<file path="config.mk">
export PLATFORM = ihp-sg13g2
export DESIGN_NAME = mem_lsu
export DESIGN_NICKNAME = d
export VERILOG_FILES = /design/src/rtl/mem_lsu_pkg.sv /design/src/rtl/lsu_lane_fmt.sv /design/src/rtl/mem_lsu.sv
export SDC_FILE = /design/constraint.sdc
export NUM_CORES = 1
export LEC_CHECK = 0
export BUFFER_PORTS_ARGS = -buffer_cell sg13g2_buf_2
export CAP_MARGIN = 15
export CORE_MARGIN = 22
export CORE_UTILIZATION = 45
export DETAILED_ROUTE_END_ITERATION = 10
export GPL_ROUTABILITY_DRIVEN = 0
export PLACE_DENSITY = 0.78
export SETUP_SLACK_MARGIN = 0.02
export SYNTH_ARGS = -nofsm -noshare
export SYNTH_HDL_FRONTEND = slang
export SYNTH_SLANG_ARGS = --single-unit
</file>
<file path="constraint.sdc">
create_clock -name clk_i -period 1.4 [get_ports clk_i]
set_clock_uncertainty 0.05 [all_clocks]
set_input_delay 0.28 -clock clk_i [delete_from_list [all_inputs] [get_ports clk_i]]
set_output_delay 0.28 -clock clk_i [all_outputs]
set_load 0.01 [all_outputs]
</file>
<file path="src/rtl/mem_lsu_pkg.sv">
// Shared definitions for the memory-stage load/store unit.
// Holds the mem_op encodings, funct3/size codes, FSM state type, reset/default constants and
// small decode helpers used by mem_lsu and lsu_lane_fmt.
package mem_lsu_pkg;

    // mem_op_i encodings: [3]=memory access, [2:0]=funct3. Stores reuse the funct3 of the
    // matching load with mem_we_i=1 (SB=LB, SH=LH, SW=LW).
    localparam logic [3:0] OP_LB  = 4'b1000;
    localparam logic [3:0] OP_LH  = 4'b1001;
    localparam logic [3:0] OP_LW  = 4'b1010;
    localparam logic [3:0] OP_LBU = 4'b1100;
    localparam logic [3:0] OP_LHU = 4'b1101;

    localparam logic [2:0] F3_B  = OP_LB[2:0];
    localparam logic [2:0] F3_H  = OP_LH[2:0];
    localparam logic [2:0] F3_W  = OP_LW[2:0];
    localparam logic [2:0] F3_BU = OP_LBU[2:0];
    localparam logic [2:0] F3_HU = OP_LHU[2:0];

    // Access size is funct3[1:0].
    localparam logic [1:0] SZ_B = 2'd0;
    localparam logic [1:0] SZ_H = 2'd1;
    localparam logic [1:0] SZ_W = 2'd2;

    localparam logic [31:0] ZERO          = 32'h0000_0000;
    localparam logic [4:0]  ZERO_REG      = 5'd0;
    localparam logic        WRITE_DISABLE = 1'b0;

    typedef enum logic [1:0] {
        StIdle,
        StBus,
        StResp
    } lsu_state_e;

    // Stores only exist for B/H/W; loads additionally have the unsigned B/H forms.
    function automatic logic funct3_legal(input logic [2:0] f3, input logic we);
        if (we) begin
            return (f3 == F3_B) || (f3 == F3_H) || (f3 == F3_W);
        end
        return (f3 == F3_B) || (f3 == F3_H) || (f3 == F3_W) || (f3 == F3_BU) || (f3 == F3_HU);
    endfunction

    function automatic logic misaligned(input logic [1:0] size, input logic [1:0] addr_lo);
        return ((size == SZ_H) && addr_lo[0]) || ((size == SZ_W) && (addr_lo != 2'b00));
    endfunction

endpackage

</file>
<file path="src/rtl/lsu_lane_fmt.sv">
// Byte-lane formatter for the load/store unit (purely combinational).
// Request side: byte enables and replicated write data for a new access.
//   req_size_i    access size (funct3[1:0])     req_addr_lo_i  byte offset in word
//   req_data_i    raw store data                be_o / wdata_o bus lane enables / data
// Load side: extracts and extends the addressed byte/half from the returned bus word.
//   ld_funct3_i   latched funct3                ld_addr_lo_i   latched byte offset
//   rdata_i       bus read data                 ldata_o        writeback value
module lsu_lane_fmt
    import mem_lsu_pkg::*;
(
    input  logic [1:0]  req_size_i,
    input  logic [1:0]  req_addr_lo_i,
    input  logic [31:0] req_data_i,
    output logic [3:0]  be_o,
    output logic [31:0] wdata_o,
    input  logic [2:0]  ld_funct3_i,
    input  logic [1:0]  ld_addr_lo_i,
    input  logic [31:0] rdata_i,
    output logic [31:0] ldata_o
);

    logic [7:0]  ld_byte;
    logic [15:0] ld_half;

    always_comb begin
        be_o    = 4'b0000;
        wdata_o = ZERO;
        case (req_size_i)
            SZ_B: begin
                be_o    = 4'b0001 << req_addr_lo_i;
                wdata_o = {4{req_data_i[7:0]}};
            end
            SZ_H: begin
                be_o    = req_addr_lo_i[1] ? 4'b1100 : 4'b0011;
                wdata_o = {2{req_data_i[15:0]}};
            end
            SZ_W: begin
                be_o    = 4'b1111;
                wdata_o = req_data_i;
            end
            default: ;
        endcase
    end

    always_comb begin
        ld_byte = rdata_i[7:0];
        case (ld_addr_lo_i)
            2'd0: ld_byte = rdata_i[7:0];
            2'd1: ld_byte = rdata_i[15:8];
            2'd2: ld_byte = rdata_i[23:16];
            2'd3: ld_byte = rdata_i[31:24];
            default: ;
        endcase
        // Halves are always aligned here, so only addr[1] selects.
        ld_half = ld_addr_lo_i[1] ? rdata_i[31:16] : rdata_i[15:0];

        ldata_o = ZERO;
        case (ld_funct3_i)
            F3_B:  ldata_o = {{24{ld_byte[7]}}, ld_byte};
            F3_H:  ldata_o = {{16{ld_half[15]}}, ld_half};
            F3_W:  ldata_o = rdata_i;
            F3_BU: ldata_o = {24'h0, ld_byte};
            F3_HU: ldata_o = {16'h0, ld_half};
            default: ;
        endcase
    end

endmodule

</file>
<file path="src/rtl/mem_lsu.sv">
// Memory-stage load/store unit.
// Accepts one request at a time from the exe/mem register, drives a single-outstanding req/ack
// bus, and presents a one-cycle writeback pulse to the mem/wb register.
//   clk_i, rst_n_i              clock, synchronous active-low reset
//   req_valid_i / req_ready_o   request handshake; mem_* and reg_* carry the request
//   wb_valid_o, reg_*_o         writeback pulse and fields
//   stall_o                     high while a bus access is in flight
//   misalign_o                  pulse when a misaligned access is dropped
//   bus_*                       word-aligned bus with byte enables
// Optional build macro MEM_LSU_TIMEOUT_EN adds the TIMEOUT_CYCLES parameter, an ack timeout
// counter and the bus_err_o port.
module mem_lsu
    import mem_lsu_pkg::*;
#(
    parameter int unsigned DATA_WIDTH  = 32,
    parameter int unsigned RADDR_WIDTH = 5
`ifdef MEM_LSU_TIMEOUT_EN
    ,
    parameter int unsigned TIMEOUT_CYCLES = 64
`endif
) (
    input  logic                   clk_i,
    input  logic                   rst_n_i,
    input  logic                   req_valid_i,
    output logic                   req_ready_o,
    input  logic [DATA_WIDTH-1:0]  mem_addr_i,
    input  logic [DATA_WIDTH-1:0]  mem_data_i,
    input  logic                   mem_we_i,
    input  logic [3:0]             mem_op_i,
    input  logic [RADDR_WIDTH-1:0] reg_waddr_i,
    input  logic                   reg_we_i,
    input  logic [DATA_WIDTH-1:0]  reg_wdata_i,
    output logic                   wb_valid_o,
    output logic [RADDR_WIDTH-1:0] reg_waddr_o,
    output logic                   reg_we_o,
    output logic [DATA_WIDTH-1:0]  reg_wdata_o,
    output logic                   stall_o,
    output logic                   misalign_o,
    output logic                   bus_req_o,
    output logic                   bus_we_o,
    output logic [DATA_WIDTH-1:0]  bus_addr_o,
    output logic [3:0]             bus_be_o,
    output logic [DATA_WIDTH-1:0]  bus_wdata_o,
    input  logic                   bus_ack_i,
    input  logic [DATA_WIDTH-1:0]  bus_rdata_i
`ifdef MEM_LSU_TIMEOUT_EN
    ,
    output logic                   bus_err_o
`endif
);

    lsu_state_e state_q;

    logic                   req_ready_q, stall_q, wb_valid_q, misalign_q;
    logic [RADDR_WIDTH-1:0] reg_waddr_q;
    logic                   reg_we_q;
    logic [DATA_WIDTH-1:0]  reg_wdata_q;
    logic                   bus_req_q, bus_we_q;
    logic [DATA_WIDTH-1:0]  bus_addr_q, bus_wdata_q;
    logic [3:0]             bus_be_q;

    // Request fields kept for the response cycle.
    logic                   is_load_q;
    logic [2:0]             ld_funct3_q;
    logic [1:0]             addr_lo_q;
    logic                   lat_we_q;
    logic [RADDR_WIDTH-1:0] lat_waddr_q;

`ifdef MEM_LSU_TIMEOUT_EN
    localparam int unsigned CntW = $clog2(TIMEOUT_CYCLES + 1);
    logic [CntW-1:0] cnt_q;
    logic            bus_err_q;
`endif

    logic        accept, is_access, is_misaligned;
    logic [3:0]  lane_be;
    logic [31:0] lane_wdata, lane_ldata;

    assign accept        = req_valid_i & req_ready_q;
    // Undefined funct3 (or a store with an unsigned-load funct3) falls back to pass-through.
    assign is_access     = mem_op_i[3] & funct3_legal(mem_op_i[2:0], mem_we_i);
    assign is_misaligned = misaligned(mem_op_i[1:0], mem_addr_i[1:0]);

    lsu_lane_fmt u_lane_fmt (
        .req_size_i    (mem_op_i[1:0]),
        .req_addr_lo_i (mem_addr_i[1:0]),
        .req_data_i    (mem_data_i),
        .be_o          (lane_be),
        .wdata_o       (lane_wdata),
        .ld_funct3_i   (ld_funct3_q),
        .ld_addr_lo_i  (addr_lo_q),
        .rdata_i       (bus_rdata_i),
        .ldata_o       (lane_ldata)
    );

    always_ff @(posedge clk_i) begin
        if (!rst_n_i) begin
            state_q     <= StIdle;
            req_ready_q <= 1'b1;
            stall_q     <= 1'b0;
            wb_valid_q  <= 1'b0;
            misalign_q  <= 1'b0;
            reg_waddr_q <= ZERO_REG;
            reg_we_q    <= WRITE_DISABLE;
            reg_wdata_q <= ZERO;
            bus_req_q   <= 1'b0;
            bus_we_q    <= 1'b0;
            bus_addr_q  <= ZERO;
            bus_be_q    <= 4'b0000;
            bus_wdata_q <= ZERO;
            is_load_q   <= 1'b0;
            ld_funct3_q <= 3'd0;
            addr_lo_q   <= 2'd0;
            lat_we_q    <= 1'b0;
            lat_waddr_q <= ZERO_REG;
`ifdef MEM_LSU_TIMEOUT_EN
            cnt_q       <= '0;
            bus_err_q   <= 1'b0;
`endif
        end else begin
            // Writeback fields are pulses: cleared unless set below.
            wb_valid_q  <= 1'b0;
            misalign_q  <= 1'b0;
            reg_waddr_q <= ZERO_REG;
            reg_we_q    <= WRITE_DISABLE;
            reg_wdata_q <= ZERO;
`ifdef MEM_LSU_TIMEOUT_EN
            bus_err_q   <= 1'b0;
`endif
            unique case (state_q)
                StIdle: begin
                    if (accept) begin
                        if (!is_access) begin
                            wb_valid_q  <= 1'b1;
                            reg_waddr_q <= reg_waddr_i;
                            reg_we_q    <= mem_op_i[3] ? WRITE_DISABLE : reg_we_i;
                            reg_wdata_q <= reg_wdata_i;
                        end else if (is_misaligned) begin
                            wb_valid_q  <= 1'b1;
                            misalign_q  <= 1'b1;
                            reg_waddr_q <= reg_waddr_i;
                        end else begin
                            state_q     <= StBus;
                            req_ready_q <= 1'b0;
                            stall_q     <= 1'b1;
                            bus_req_q   <= 1'b1;
                            bus_we_q    <= mem_we_i;
                            bus_addr_q  <= {mem_addr_i[DATA_WIDTH-1:2], 2'b00};
                            bus_be_q    <= lane_be;
                            bus_wdata_q <= mem_we_i ? lane_wdata : ZERO;
                            is_load_q   <= ~mem_we_i;
                            ld_funct3_q <= mem_op_i[2:0];
                            addr_lo_q   <= mem_addr_i[1:0];
                            lat_we_q    <= reg_we_i;
                            lat_waddr_q <= reg_waddr_i;
`ifdef MEM_LSU_TIMEOUT_EN
                            cnt_q       <= '0;
`endif
                        end
                    end
                end
                StBus: begin
                    if (bus_ack_i) begin
                        state_q     <= StResp;
                        stall_q     <= 1'b0;
                        bus_req_q   <= 1'b0;
                        bus_we_q    <= 1'b0;
                        bus_addr_q  <= ZERO;
                        bus_be_q    <= 4'b0000;
                        bus_wdata_q <= ZERO;
                        wb_valid_q  <= 1'b1;
                        reg_waddr_q <= lat_waddr_q;
                        reg_we_q    <= is_load_q ? lat_we_q : WRITE_DISABLE;
                        reg_wdata_q <= is_load_q ? lane_ldata : ZERO;
`ifdef MEM_LSU_TIMEOUT_EN
                    end else if (cnt_q == CntW'(TIMEOUT_CYCLES - 1)) begin
                        // Give up: the response cycle reports the error with no register write.
                        state_q     <= StResp;
                        stall_q     <= 1'b0;
                        bus_req_q   <= 1'b0;
                        bus_we_q    <= 1'b0;
                        bus_addr_q  <= ZERO;
                        bus_be_q    <= 4'b0000;
                        bus_wdata_q <= ZERO;
                        wb_valid_q  <= 1'b1;
                        bus_err_q   <= 1'b1;
                        reg_waddr_q <= lat_waddr_q;
                    end else begin
                        cnt_q <= cnt_q + 1'b1;
`endif
                    end
                end
                StResp: begin
                    state_q     <= StIdle;
                    req_ready_q <= 1'b1;
                end
                default: begin
                    state_q     <= StIdle;
                    req_ready_q <= 1'b1;
                    stall_q     <= 1'b0;
                    bus_req_q   <= 1'b0;
                end
            endcase
        end
    end

    assign req_ready_o = req_ready_q;
    assign stall_o     = stall_q;
    assign wb_valid_o  = wb_valid_q;
    assign misalign_o  = misalign_q;
    assign reg_waddr_o = reg_waddr_q;
    assign reg_we_o    = reg_we_q;
    assign reg_wdata_o = reg_wdata_q;
    assign bus_req_o   = bus_req_q;
    assign bus_we_o    = bus_we_q;
    assign bus_addr_o  = bus_addr_q;
    assign bus_be_o    = bus_be_q;
    assign bus_wdata_o = bus_wdata_q;
`ifdef MEM_LSU_TIMEOUT_EN
    assign bus_err_o   = bus_err_q;
`endif

endmodule

</file>
==> results.yml, run 1 <==
run_status:
  status: "finished, violations left"
  violations: "fanout limit"
placement:
  placed_cells: 1058
  postPlaceCellArea_um2: 14400
  place.detailed.hpwl_um: 24300
  io_buffer_count: 252
timing:
  timing.max_slew.rel_slack_pct: 85.8
  period_needed_ps: 1390
  grt_setup_unrepaired: "yes"
  max_slew_vio_count: 0
  fmaxAchievable_mhz: 719
  worst-slew-pin-transition_ps: 355
  setup_violations: 0
  timing.final.hold_violations: 0
  final_min_period_over_clock_period_pct: 99.3
  fanout_violations: 1
  timing.setup.tns_ps: 0
  final.hold.worst_slack_ps: 30.2
global_routing:
  first_global_vias: 6136
  grt_pass1_wl_um: 43800
  grt_usage_pct: 10.0
  largest_net_degree_at_the_start_of_global_routing: 17
  overflow: 0
  initial_antenna_violation_count: 0
clock_network:
  h-tree-depth: 5
  cts.sinks: 123
  cts_inserted_buffers: 49
  clk_root_buffer_cell: "sg13g2_buf_8"
  tritoncts_clock_tree: "built"
  worst_skew_late_latency_ps: 360
  cts.clk_slew.worst_paths_ps: 20
  clock_tree.buffer_depth: 3
die:
  overall_die_width_um: 199
  start_util_pct: 46.1
  ioPinCount: 255
  placementRows: 40
  tapCellCount: 0
  die_height_um: 199
  floorplan.die_area_um2: 39500
  core-area_um2: 23400
finish:
  multiInputGateArea_um2: 4160
  fin_nets: 1258
  stdcell_count: 1118
  n_antenna_cell: 0
  regArea_um2: 6030
  fillerInstances: 1076
  final_layout_size_suffix_gt1_share_pct: 30.9
  area_delta_synth_final_pct: 49.2
  finalInstanceArea_um2: 16100
logic_synthesis:
  synth.yosys.seq_area_share_pct: 56.0
  postSynthCellCount: 646
  synth_warnings: 1
  synthesized_area_fraction_occupied_by_and_or_nand_nor_cells_pct: 20.0
  synthMuxAreaShare_pct: 1.52
  area_fraction_in_compound_gates_after_synthesis_pct: 16.9
  synth_comb_area_leader: "simple AND/OR/NAND/NOR gates"
  avgSynthCellArea_um2: 16.7
  synth.lib_cells_used.distinct: 29
  synth.ff_latch_count: 123
  synth.cell_area_um2: 10800
  synth_xor_xnor_area_share_pct: 0.135
route:
  post_drt_wl_per_cell_um: 26.9
  drt_drc_violations_left: 0
  firstDrtPassIters: 4
  num_vias: 5851
  detailedRoute.firstIterationViolations: 284
  vias_per_cell: 5.23
  wl_um: 30100
  route.antenna.remaining_nets: 0
worst_setup_path:
  end_kind: "flop"
  rr_worst_depth: 8
  worst-endpoint-required_ps: 1600
  critPathKind: "flop to flop"
  reg2reg_from: "state_q[0]"
  ff_to_ff_end: "bus_wdata_o[1]"
  critPathLaunchType: "flop"
  worstPathMaxFanout: 8
  data_arrival_time_of_the_critical_path_ps: 1590
  rrSetupSlack_ps: 10
worst_hold_path:
  hold_path.startpoint: "reg_wdata_i[0]"
  worst_hold_path.endpoint: "reg_wdata_o[0]"
  hold_path_class: "primary input to flop"
  worst_hold_path.num_cells: 3
pwr:
  ir_drop_mv: 11.8
  cellLeakagePower_nw: 589
  pwr_density_cell_nw_per_um2: 645
  finalPower_w: 0.0104
flow_run:
  drv_cap: 0
critical path, cell delays in order, from the launching register on:
cell             delay (ps)
sg13g2_dfrbpq_2         190
sg13g2_nand3b_1         160
sg13g2_nor2_2            90
sg13g2_nand3b_1         170
sg13g2_buf_2            140
sg13g2_buf_8             80
sg13g2_nor4_2           160
sg13g2_buf_8            130
sg13g2_a21o_1           100
where the power goes:
| part | internal (W) | total (W) | switching (W) |
|---|---|---|---|
| registers | 0.00490 | 0.00493 | 0.0000312 |
| clock network | 0.00339 | 0.00472 | 0.00133 |
| logic | 0.000324 | 0.000708 | 0.000384 |
| total | 0.00861 | 0.0104 | 0.00175 |
cells by family after synthesis:
| group | count (synthesis) |
|---|---|
| buffers and inverters | 74 |
| xor gates and xnor gates | 1 |
| AOI/OAI and AO/OA | 186 |
| other | 2 |
| and+or+nand+nor | 251 |
| muxes | 9 |
| DFF | 123 |
registers in the layout (all words and copies together) (netlist names), 3 cells and up:
register / count
reg_waddr_o: 5
lat_waddr_q: 5
bus_wdata_o: 32
bus_addr_o: 30
reg_wdata_o: 32
ld_funct3_q: 3
bus_be_o: 4
cell type report:
cell class	instances	area share, %
sequential	123	37.5
tie	125	5.65
clock buffer	49	9.36
inverter	14	0.474
multi-input combinational	447	25.9
clock inverter	5	0.169
timing repair buffer	355	20.9
stage by stage:
| step | worst slack [ps] | util, % |
|---|---|---|
| 3_5_place_dp | -155 | 61.7 |
| 2_1_floorplan | 6.64 | - |
| 4_1_cts | 29.3 | 68.4 |
| 3_3_place_gp | -60.5 | 61.7 |
| 6_report | 9.57 | 68.8 |
| 5_1_grt | -49.2 | 68.8 |
worst max path at each step:
stage | from | endpoint | slack, ps | depth (start not counted)
2_1_floorplan | mem_op_i[1] | bus_wdata_o[0] | 7 | 9
3_3_place_gp | mem_op_i[0] | bus_wdata_o[26] | -60 | 8
3_5_place_dp | mem_op_i[0] | bus_addr_o[20] | -150 | 10
4_1_cts | state_q[1] | bus_addr_o[12] | 30 | 7
5_1_grt | state_q[0] | bus_wdata_o[6] | -50 | 8
6_report | state_q[0] | bus_wdata_o[1] | 10 | 8
cell usage after synthesis:
cell	n	share of area (%)
sg13g2_nand2b_1	12	1.0
sg13g2_nor4_1	1	0.10
sg13g2_tielo	1	0.067
sg13g2_nand2_1	83	5.6
sg13g2_dfrbpq_1	123	56
sg13g2_mux2_1	9	1.5
sg13g2_a21oi_1	49	4.1
sg13g2_nor2b_1	20	1.7
sg13g2_a22oi_1	25	2.5
sg13g2_nor4_2	1	0.20
sg13g2_nor3_1	3	0.25
sg13g2_or2_1	1	0.084
sg13g2_a221oi_1	7	0.94
sg13g2_a21o_1	14	1.7
sg13g2_nor2_1	29	2.0
sg13g2_nand2_2	1	0.10
sg13g2_nand3_1	73	6.1
sg13g2_or3_1	1	0.12
sg13g2_o21ai_1	91	7.7
sg13g2_buf_8	3	0.66
sg13g2_xor2_1	1	0.13
sg13g2_inv_1	14	0.71
sg13g2_tiehi	1	0.067
sg13g2_nor2b_2	2	0.24
sg13g2_buf_2	10	0.84
sg13g2_and2_1	10	0.84
sg13g2_nand3b_1	5	0.59
sg13g2_buf_1	47	3.2
sg13g2_and3_1	9	1.1
what timing repair did:
action                                  in CTS  in global routing
resized for setup                            0                 10
hold buffers                                 1                  1
endpoints found under the setup margin       2                 59
setup buffers                                1                  3
pin swaps                                    0                  3
endpoints found under the hold margin        1                  1
cell usage in the layout (no fill, tap or decap):
master	count
sg13g2_nand2b_1	12
sg13g2_nor2b_2	2
sg13g2_buf_2	266
sg13g2_dfrbpq_2	1
sg13g2_and3_1	9
sg13g2_buf_16	16
sg13g2_o21ai_1	91
sg13g2_dfrbpq_1	122
sg13g2_or2_1	1
sg13g2_a221oi_1	7
sg13g2_mux2_1	9
sg13g2_xor2_1	1
sg13g2_tielo	2
sg13g2_dlygate4sd3_1	2
sg13g2_nand2_1	83
sg13g2_nand3_1	73
sg13g2_a22oi_1	25
sg13g2_nand3b_1	5
sg13g2_nor2b_1	20
sg13g2_tiehi	123
sg13g2_or3_2	1
sg13g2_nor4_1	1
sg13g2_and2_1	10
sg13g2_nor4_2	1
sg13g2_nor3_1	3
sg13g2_buf_1	65
sg13g2_a21oi_1	49
sg13g2_buf_8	47
sg13g2_a21o_1	14
sg13g2_inv_1	19
sg13g2_buf_4	8
sg13g2_nor2_2	3
sg13g2_nand2_2	1
sg13g2_nor2_1	26
layer usage:
metal,track usage (%),part of all wire [%],wire [um],vias up
Metal4,0,1.9,571,2
Metal3,17.7,50,15000,113
Metal2,23.0,48,14500,2578
Metal1,-,-,-,3158
Metal5,0,0.013,4,-
No activity file was read; power rests on OpenSTA's default activity.
==> inputs of run 2 (changes only) <==
--- a/config.mk
+++ b/config.mk
@@ -8,10 +8,9 @@
 export BUFFER_PORTS_ARGS = -buffer_cell sg13g2_buf_2
 export CAP_MARGIN = 15
 export CORE_MARGIN = 22
-export CORE_UTILIZATION = 45
+export CORE_UTILIZATION = 35
 export DETAILED_ROUTE_END_ITERATION = 10
 export GPL_ROUTABILITY_DRIVEN = 0
-export PLACE_DENSITY = 0.78
 export SETUP_SLACK_MARGIN = 0.02
 export SYNTH_ARGS = -nofsm -noshare
 export SYNTH_HDL_FRONTEND = slang
==> run 2 against run 1 <==
Compared with the run above: the flow still finishes with violations (fanout limit); highest routed layer is now Metal4; fmax rose by 9.3%; first-iteration DRC count fell by 4.9%; register-to-register slack improved by 120 ps; clock-buffer cell count did not move; global-route usage fell by 1.9 points; non-clock buffer count fell by 18; combinational power fell by 3%; final cell count fell by 1.6%; largest power group unchanged; critical path depth fell by 1; worst setup slack improved by 120 ps; routed wire length fell by 1.4%.
==> results.yml, run 2 (synthesis results as in run 1) <==
placement:
  place.detailed.hpwl_um: 24400
  io_buffer_count: 252
route:
  post_drt_wl_per_cell_um: 27.0
  drt_drc_violations_left: 0
  wl_um: 29700
  num_vias: 5770
  detailedRoute.firstIterationViolations: 270
  route.antenna.remaining_nets: 0
  vias_per_cell: 5.25
  firstDrtPassIters: 4
die:
  tapCellCount: 0
  overall_die_width_um: 219
  ioPinCount: 255
  placementRows: 46
  core-area_um2: 30500
  floorplan.die_area_um2: 48100
  die_height_um: 219
  start_util_pct: 35.4
finish:
  final_core_util_pct: 52.3
  area_delta_synth_final_pct: 48.0
  final_layout_size_suffix_gt1_share_pct: 31.0
  final_cell_mix: "263 x sg13g2_buf_2, 123 x sg13g2_dfrbpq_1, 123 x sg13g2_tiehi, 91 x sg13g2_o21ai_1, 83 x sg13g2_nand2_1"
  most_common_library_cell_in_the_layout_ignoring_fill_and_taps: "sg13g2_buf_2"
  n_antenna_cell: 0
  fin_nets: 1240
  fillerInstances: 1752
timing:
  worst-slew-pin-transition_ps: 375
  timing.setup.tns_ps: 0
  timing.final.hold_violations: 0
  fmaxAchievable_mhz: 786
  grt_setup_unrepaired: "no"
  max_slew_vio_count: 0
  timing.max_slew.rel_slack_pct: 85.1
  setup_violations: 0
  period_needed_ps: 1270
  final_min_period_over_clock_period_pct: 90.9
  fanout_violations: 1
clock_network:
  cts_inserted_buffers: 49
  cts.clk_slew.worst_paths_ps: 20
  clk_root_buffer_cell: "sg13g2_buf_8"
  h-tree-depth: 5
  clock_tree.buffer_depth: 3
  worst_skew_late_latency_ps: 360
  cts-hold-fix-buffers: 0
  cts.sinks: 123
  cts-resized-gates: 0
  post-cts-setup-buffers: 0
  tritoncts_clock_tree: "built"
global_routing:
  grt_pass1_wl_um: 43600
  overflow: 0
  largest_net_degree_at_the_start_of_global_routing: 17
  first_global_vias: 6141
  initial_antenna_violation_count: 0
  grt_usage_pct: 8.12
pwr:
  cellLeakagePower_nw: 1020
  power.share.switching_pct: 16.7
  internal-power_w: 0.00860
  clock_power_share_pct: 45.6
  p_switching_w: 0.00172
  pwr-share-comb_pct: 6.7
  pwr_density_cell_nw_per_um2: 648
  ir_drop_mv: 22.2
  power.share.sequential_pct: 47.7
worst_setup_path:
  rr_worst_depth: 7
  reg2reg_from: "state_q[0]"
  ff_to_ff_end: "bus_wdata_o[5]"
  rrSetupSlack_ps: 130
  worstPathMaxFanout: 8
  critPathKind: "flop to flop"
  worst-endpoint-required_ps: 1600
  data_arrival_time_of_the_critical_path_ps: 1470
  end_kind: "flop"
  critPathLaunchType: "flop"
worst_hold_path:
  worst_hold_path.num_cells: 3
  worst_hold_path.endpoint: "reg_wdata_o[4]"
  hold_path.startpoint: "reg_wdata_i[4]"
  hold_path_class: "primary input to flop"
flow_run:
  drv_cap: 0
run_status:
  violations: "fanout limit"
  status: "finished, violations left"
==> run 2: cell count changes in the layout (fill, tap and decap cells not counted), sizes merged <==
cell / change
buf: -16
dlygate4sd3: -2
==> run 2: worst max-delay path, cell delays in order (launching register included) <==
cell	delay, ps
sg13g2_dfrbpq_1	200
sg13g2_nand3b_1	130
sg13g2_nor2_1	120
sg13g2_nand3b_1	150
sg13g2_buf_2	140
sg13g2_nor4_2	140
sg13g2_buf_8	130
sg13g2_a21o_1	100
==> run 2: cell type report <==
class | count | area [um^2] | share of cell area [%]
flip-flops and latches | 123 | 6030 | 37.8
multi-input cells | 447 | 4150 | 26.1
repair buffers | 337 | 3240 | 20.4
clock buffers | 49 | 1500 | 9.44
tie cells | 125 | 907 | 5.69
inverters | 14 | 76.2 | 0.478
clock inverters | 5 | 27.2 | 0.171
==> run 2: stage by stage <==
stage	area, um^2	instances	hold WS [ps]	total power [W]	worst slack (ps)
after detailed placement	14400	1046	231	0.00564	0.960
after floorplan	11700	769	215	0.00528	6.64
final	15900	1100	25.9	0.0103	128
after global routing	15900	1100	5.69	0.0107	39.2
after CTS	15900	1100	2.85	0.0104	126
after global placement	14400	1046	224	0.00564	24.0
==> run 2: metal layers <==
metal	GRT usage (%)	routed length, um
Metal2	17.7	13600
Metal3	14.8	15400
Metal5	0	0
Metal4	0.258	620
==> run 2: power groups by stage <==
stage          Combinational [W]  Sequential [W]  Clock (W)
3_3_place_gp            0.000674         0.00496          0
5_1_grt                 0.000757         0.00493    0.00497
2_1_floorplan           0.000309         0.00497          0
6_report                0.000688         0.00493    0.00471
4_1_cts                 0.000682         0.00493    0.00478
3_5_place_dp            0.000679         0.00496          0
==> run 2: how the worst max path moves through the flow <==
stage	start	endpoint	slack [ps]
finish	state_q[0]	bus_wdata_o[5]	130
global route	state_q[1]	bus_addr_o[29]	40
CTS	state_q[0]	bus_wdata_o[5]	130
detailed placement	mem_op_i[0]	bus_wdata_o[5]	1
global placement	mem_op_i[0]	bus_wdata_o[17]	20
floorplan	mem_op_i[1]	bus_wdata_o[0]	7
==> inputs of run 3 (changes only) <==
--- a/config.mk
+++ b/config.mk
@@ -8,10 +8,12 @@
 export BUFFER_PORTS_ARGS = -buffer_cell sg13g2_buf_2
 export CAP_MARGIN = 15
 export CORE_MARGIN = 22
-export CORE_UTILIZATION = 35
+export CORE_UTILIZATION = 45
 export DETAILED_ROUTE_END_ITERATION = 10
 export GPL_ROUTABILITY_DRIVEN = 0
+export PLACE_DENSITY = 0.78
 export SETUP_SLACK_MARGIN = 0.02
 export SYNTH_ARGS = -nofsm -noshare
 export SYNTH_HDL_FRONTEND = slang
 export SYNTH_SLANG_ARGS = --single-unit
+export TNS_END_PERCENT = 1
==> run 3 against run 2 <==
Compared with the run above: the flow still finishes with violations (fanout limit); hold slack better by 8.7 ps; highest routed layer unchanged; total power grew 0.27%; critical path type unchanged; utilization is 16 points higher; clock-buffer cell count unchanged; global-route usage rose by 1.8 points; register-to-register slack lost 40 ps; sequential share of layout area shrank 0.24 points; routed wire length rose by 0.78%; combinational power grew 3.2%; non-clock buffer count grew 8.
==> results.yml, run 3 (synthesis results as in run 1) <==
die:
  overall_die_width_um: 199
  tapCellCount: 0
  die_height_um: 199
  placementRows: 40
  ioPinCount: 255
  floorplan.die_area_um2: 39500
  start_util_pct: 46.1
  core-area_um2: 23400
pwr:
  ir_drop_mv: 13.1
  power.share.switching_pct: 16.8
  clock_power_share_pct: 45.5
  p_switching_w: 0.00174
  internal-power_w: 0.00861
  power.share.sequential_pct: 47.6
  cellLeakagePower_nw: 582
  finalPower_w: 0.0104
  pwr-share-comb_pct: 6.9
  pwr_density_cell_nw_per_um2: 645
finish:
  most_common_library_cell_in_the_layout_ignoring_fill_and_taps: "sg13g2_buf_2"
  fin_nets: 1248
  area_delta_synth_final_pct: 48.9
  n_antenna_cell: 0
  regArea_um2: 6030
  fillerInstances: 1125
  stdcell_count: 1108
  final_cell_mix: "263 x sg13g2_buf_2, 123 x sg13g2_dfrbpq_1, 123 x sg13g2_tiehi, 91 x sg13g2_o21ai_1, 83 x sg13g2_nand2_1"
  multiInputGateArea_um2: 4150
  final_layout_size_suffix_gt1_share_pct: 30.7
global_routing:
  initial_antenna_violation_count: 0
  grt_usage_pct: 9.93
  first_global_vias: 6206
  grt_pass1_wl_um: 43600
  overflow: 0
  largest_net_degree_at_the_start_of_global_routing: 17
clock_network:
  cts_inserted_buffers: 49
  post-cts-setup-buffers: 0
  tritoncts_clock_tree: "built"
  cts.sinks: 123
  worst_skew_late_latency_ps: 370
  clk_root_buffer_cell: "sg13g2_buf_8"
  h-tree-depth: 5
  cts.clk_slew.worst_paths_ps: 20
  clock_tree.buffer_depth: 3
route:
  vias_per_cell: 5.33
  wl_um: 29900
  drt_drc_violations_left: 0
  post_drt_wl_per_cell_um: 27.0
  detailedRoute.firstIterationViolations: 358
  num_vias: 5904
  firstDrtPassIters: 5
  route.antenna.remaining_nets: 0
worst_setup_path:
  critical-path-slowest-cell: "sg13g2_dfrbpq_1"
  end_kind: "flop"
  cpLargestDelayFamily: "buffers and inverters"
  worst-endpoint-required_ps: 1580
  cpMostUsedCell: "sg13g2_buf_1"
  data_arrival_time_of_the_critical_path_ps: 1490
  worst_path_largest_cell_delay_ps: 220
  reg2reg_from: "state_q[1]"
  worstPathCellList: "nand3b_1 -> buf_1 -> inv_1 -> nor2_1 -> buf_2 -> buf_1 -> nand3_1 -> o21ai_1"
  critPathKind: "flop to flop"
  critical_path.startpoint: "state_q[1]"
  critPathLaunchType: "flop"
  path_buf_inv: 4
  worstPathMaxFanout: 8
timing:
  setup_violations: 0
  fanout_violations: 1
  final_min_period_over_clock_period_pct: 93.5
  worst-slew-pin-transition_ps: 356
  fmaxAchievable_mhz: 764
  timing.setup.tns_ps: 0
  max_slew_vio_count: 0
  period_needed_ps: 1310
  timing.max_slew.rel_slack_pct: 85.8
  timing.final.hold_violations: 0
  grt_setup_unrepaired: "yes"
placement:
  place.detailed.hpwl_um: 24200
  io_buffer_count: 252
  placed_cells: 1050
run_status:
  violations: "fanout limit"
  status: "finished, violations left"
worst_hold_path:
  hold_path_class: "primary input to flop"
  hold_path.startpoint: "reg_wdata_i[7]"
flow_run:
  drv_cap: 0
[run 3: final timing paths]
path	to	slack, ps	cells after the start
max	bus_wdata_o[13]	90	8
min	reg_wdata_o[7]	30	3
max reg2reg	bus_wdata_o[13]	90	8
min reg2reg	lat_waddr_q[3]	230	2
[run 3: area by class of cell]
| class | count | share of cell area, % |
|---|---|---|
| clock buffer | 49 | 9.38 |
| tie | 125 | 5.66 |
| inverter | 14 | 0.475 |
| multi-input combinational | 447 | 25.9 |
| clock inverter | 5 | 0.170 |
| timing repair buffer | 345 | 20.9 |
| sequential | 123 | 37.6 |
[run 3: worst min-delay path, cell delays in order]
cell and delay [ps]:
sg13g2_buf_2 60, sg13g2_nand2_1 30, sg13g2_o21ai_1 40
[run 3: power groups by stage]
stage / registers (W) / logic (W) / clock network (W)
floorplan: 0.00497 / 0.000309 / 0
global route: 0.00493 / 0.000775 / 0.00495
detailed placement: 0.00496 / 0.000682 / 0
finish: 0.00493 / 0.000710 / 0.00471
global placement: 0.00496 / 0.000672 / 0
CTS: 0.00493 / 0.000690 / 0.00476
[run 3: metrics by stage]
stage          setup slack, ps  hold WS, ps  instance area (um^2)  util (%)
2_1_floorplan            -1.36          215                 11700         -
3_3_place_gp              24.1          224                 14400      61.8
3_5_place_dp             -28.0          229                 14400      61.8
4_1_cts                   67.3         11.1                 16000      68.3
5_1_grt                  -15.9         11.4                 16000      68.6
6_report                  91.0         34.6                 16000      68.6
[run 3: metal layers]
| metal | vias up | global-route usage, % | routed length [um] |
|---|---|---|---|
| Metal3 | 121 | 17.8 | 14900 |
| Metal2 | 2655 | 22.4 | 14400 |
| Metal1 | 3128 | - | - |
| Metal4 | 0 | 0 | 603 |
| Metal5 | - | 0 | 0 |
[run 3: timing repair]
item,in CTS,in global routing
hold buffers,0,4
hold endpoints to repair,0,4
setup endpoints to repair,0,13
gates resized for setup,0,1
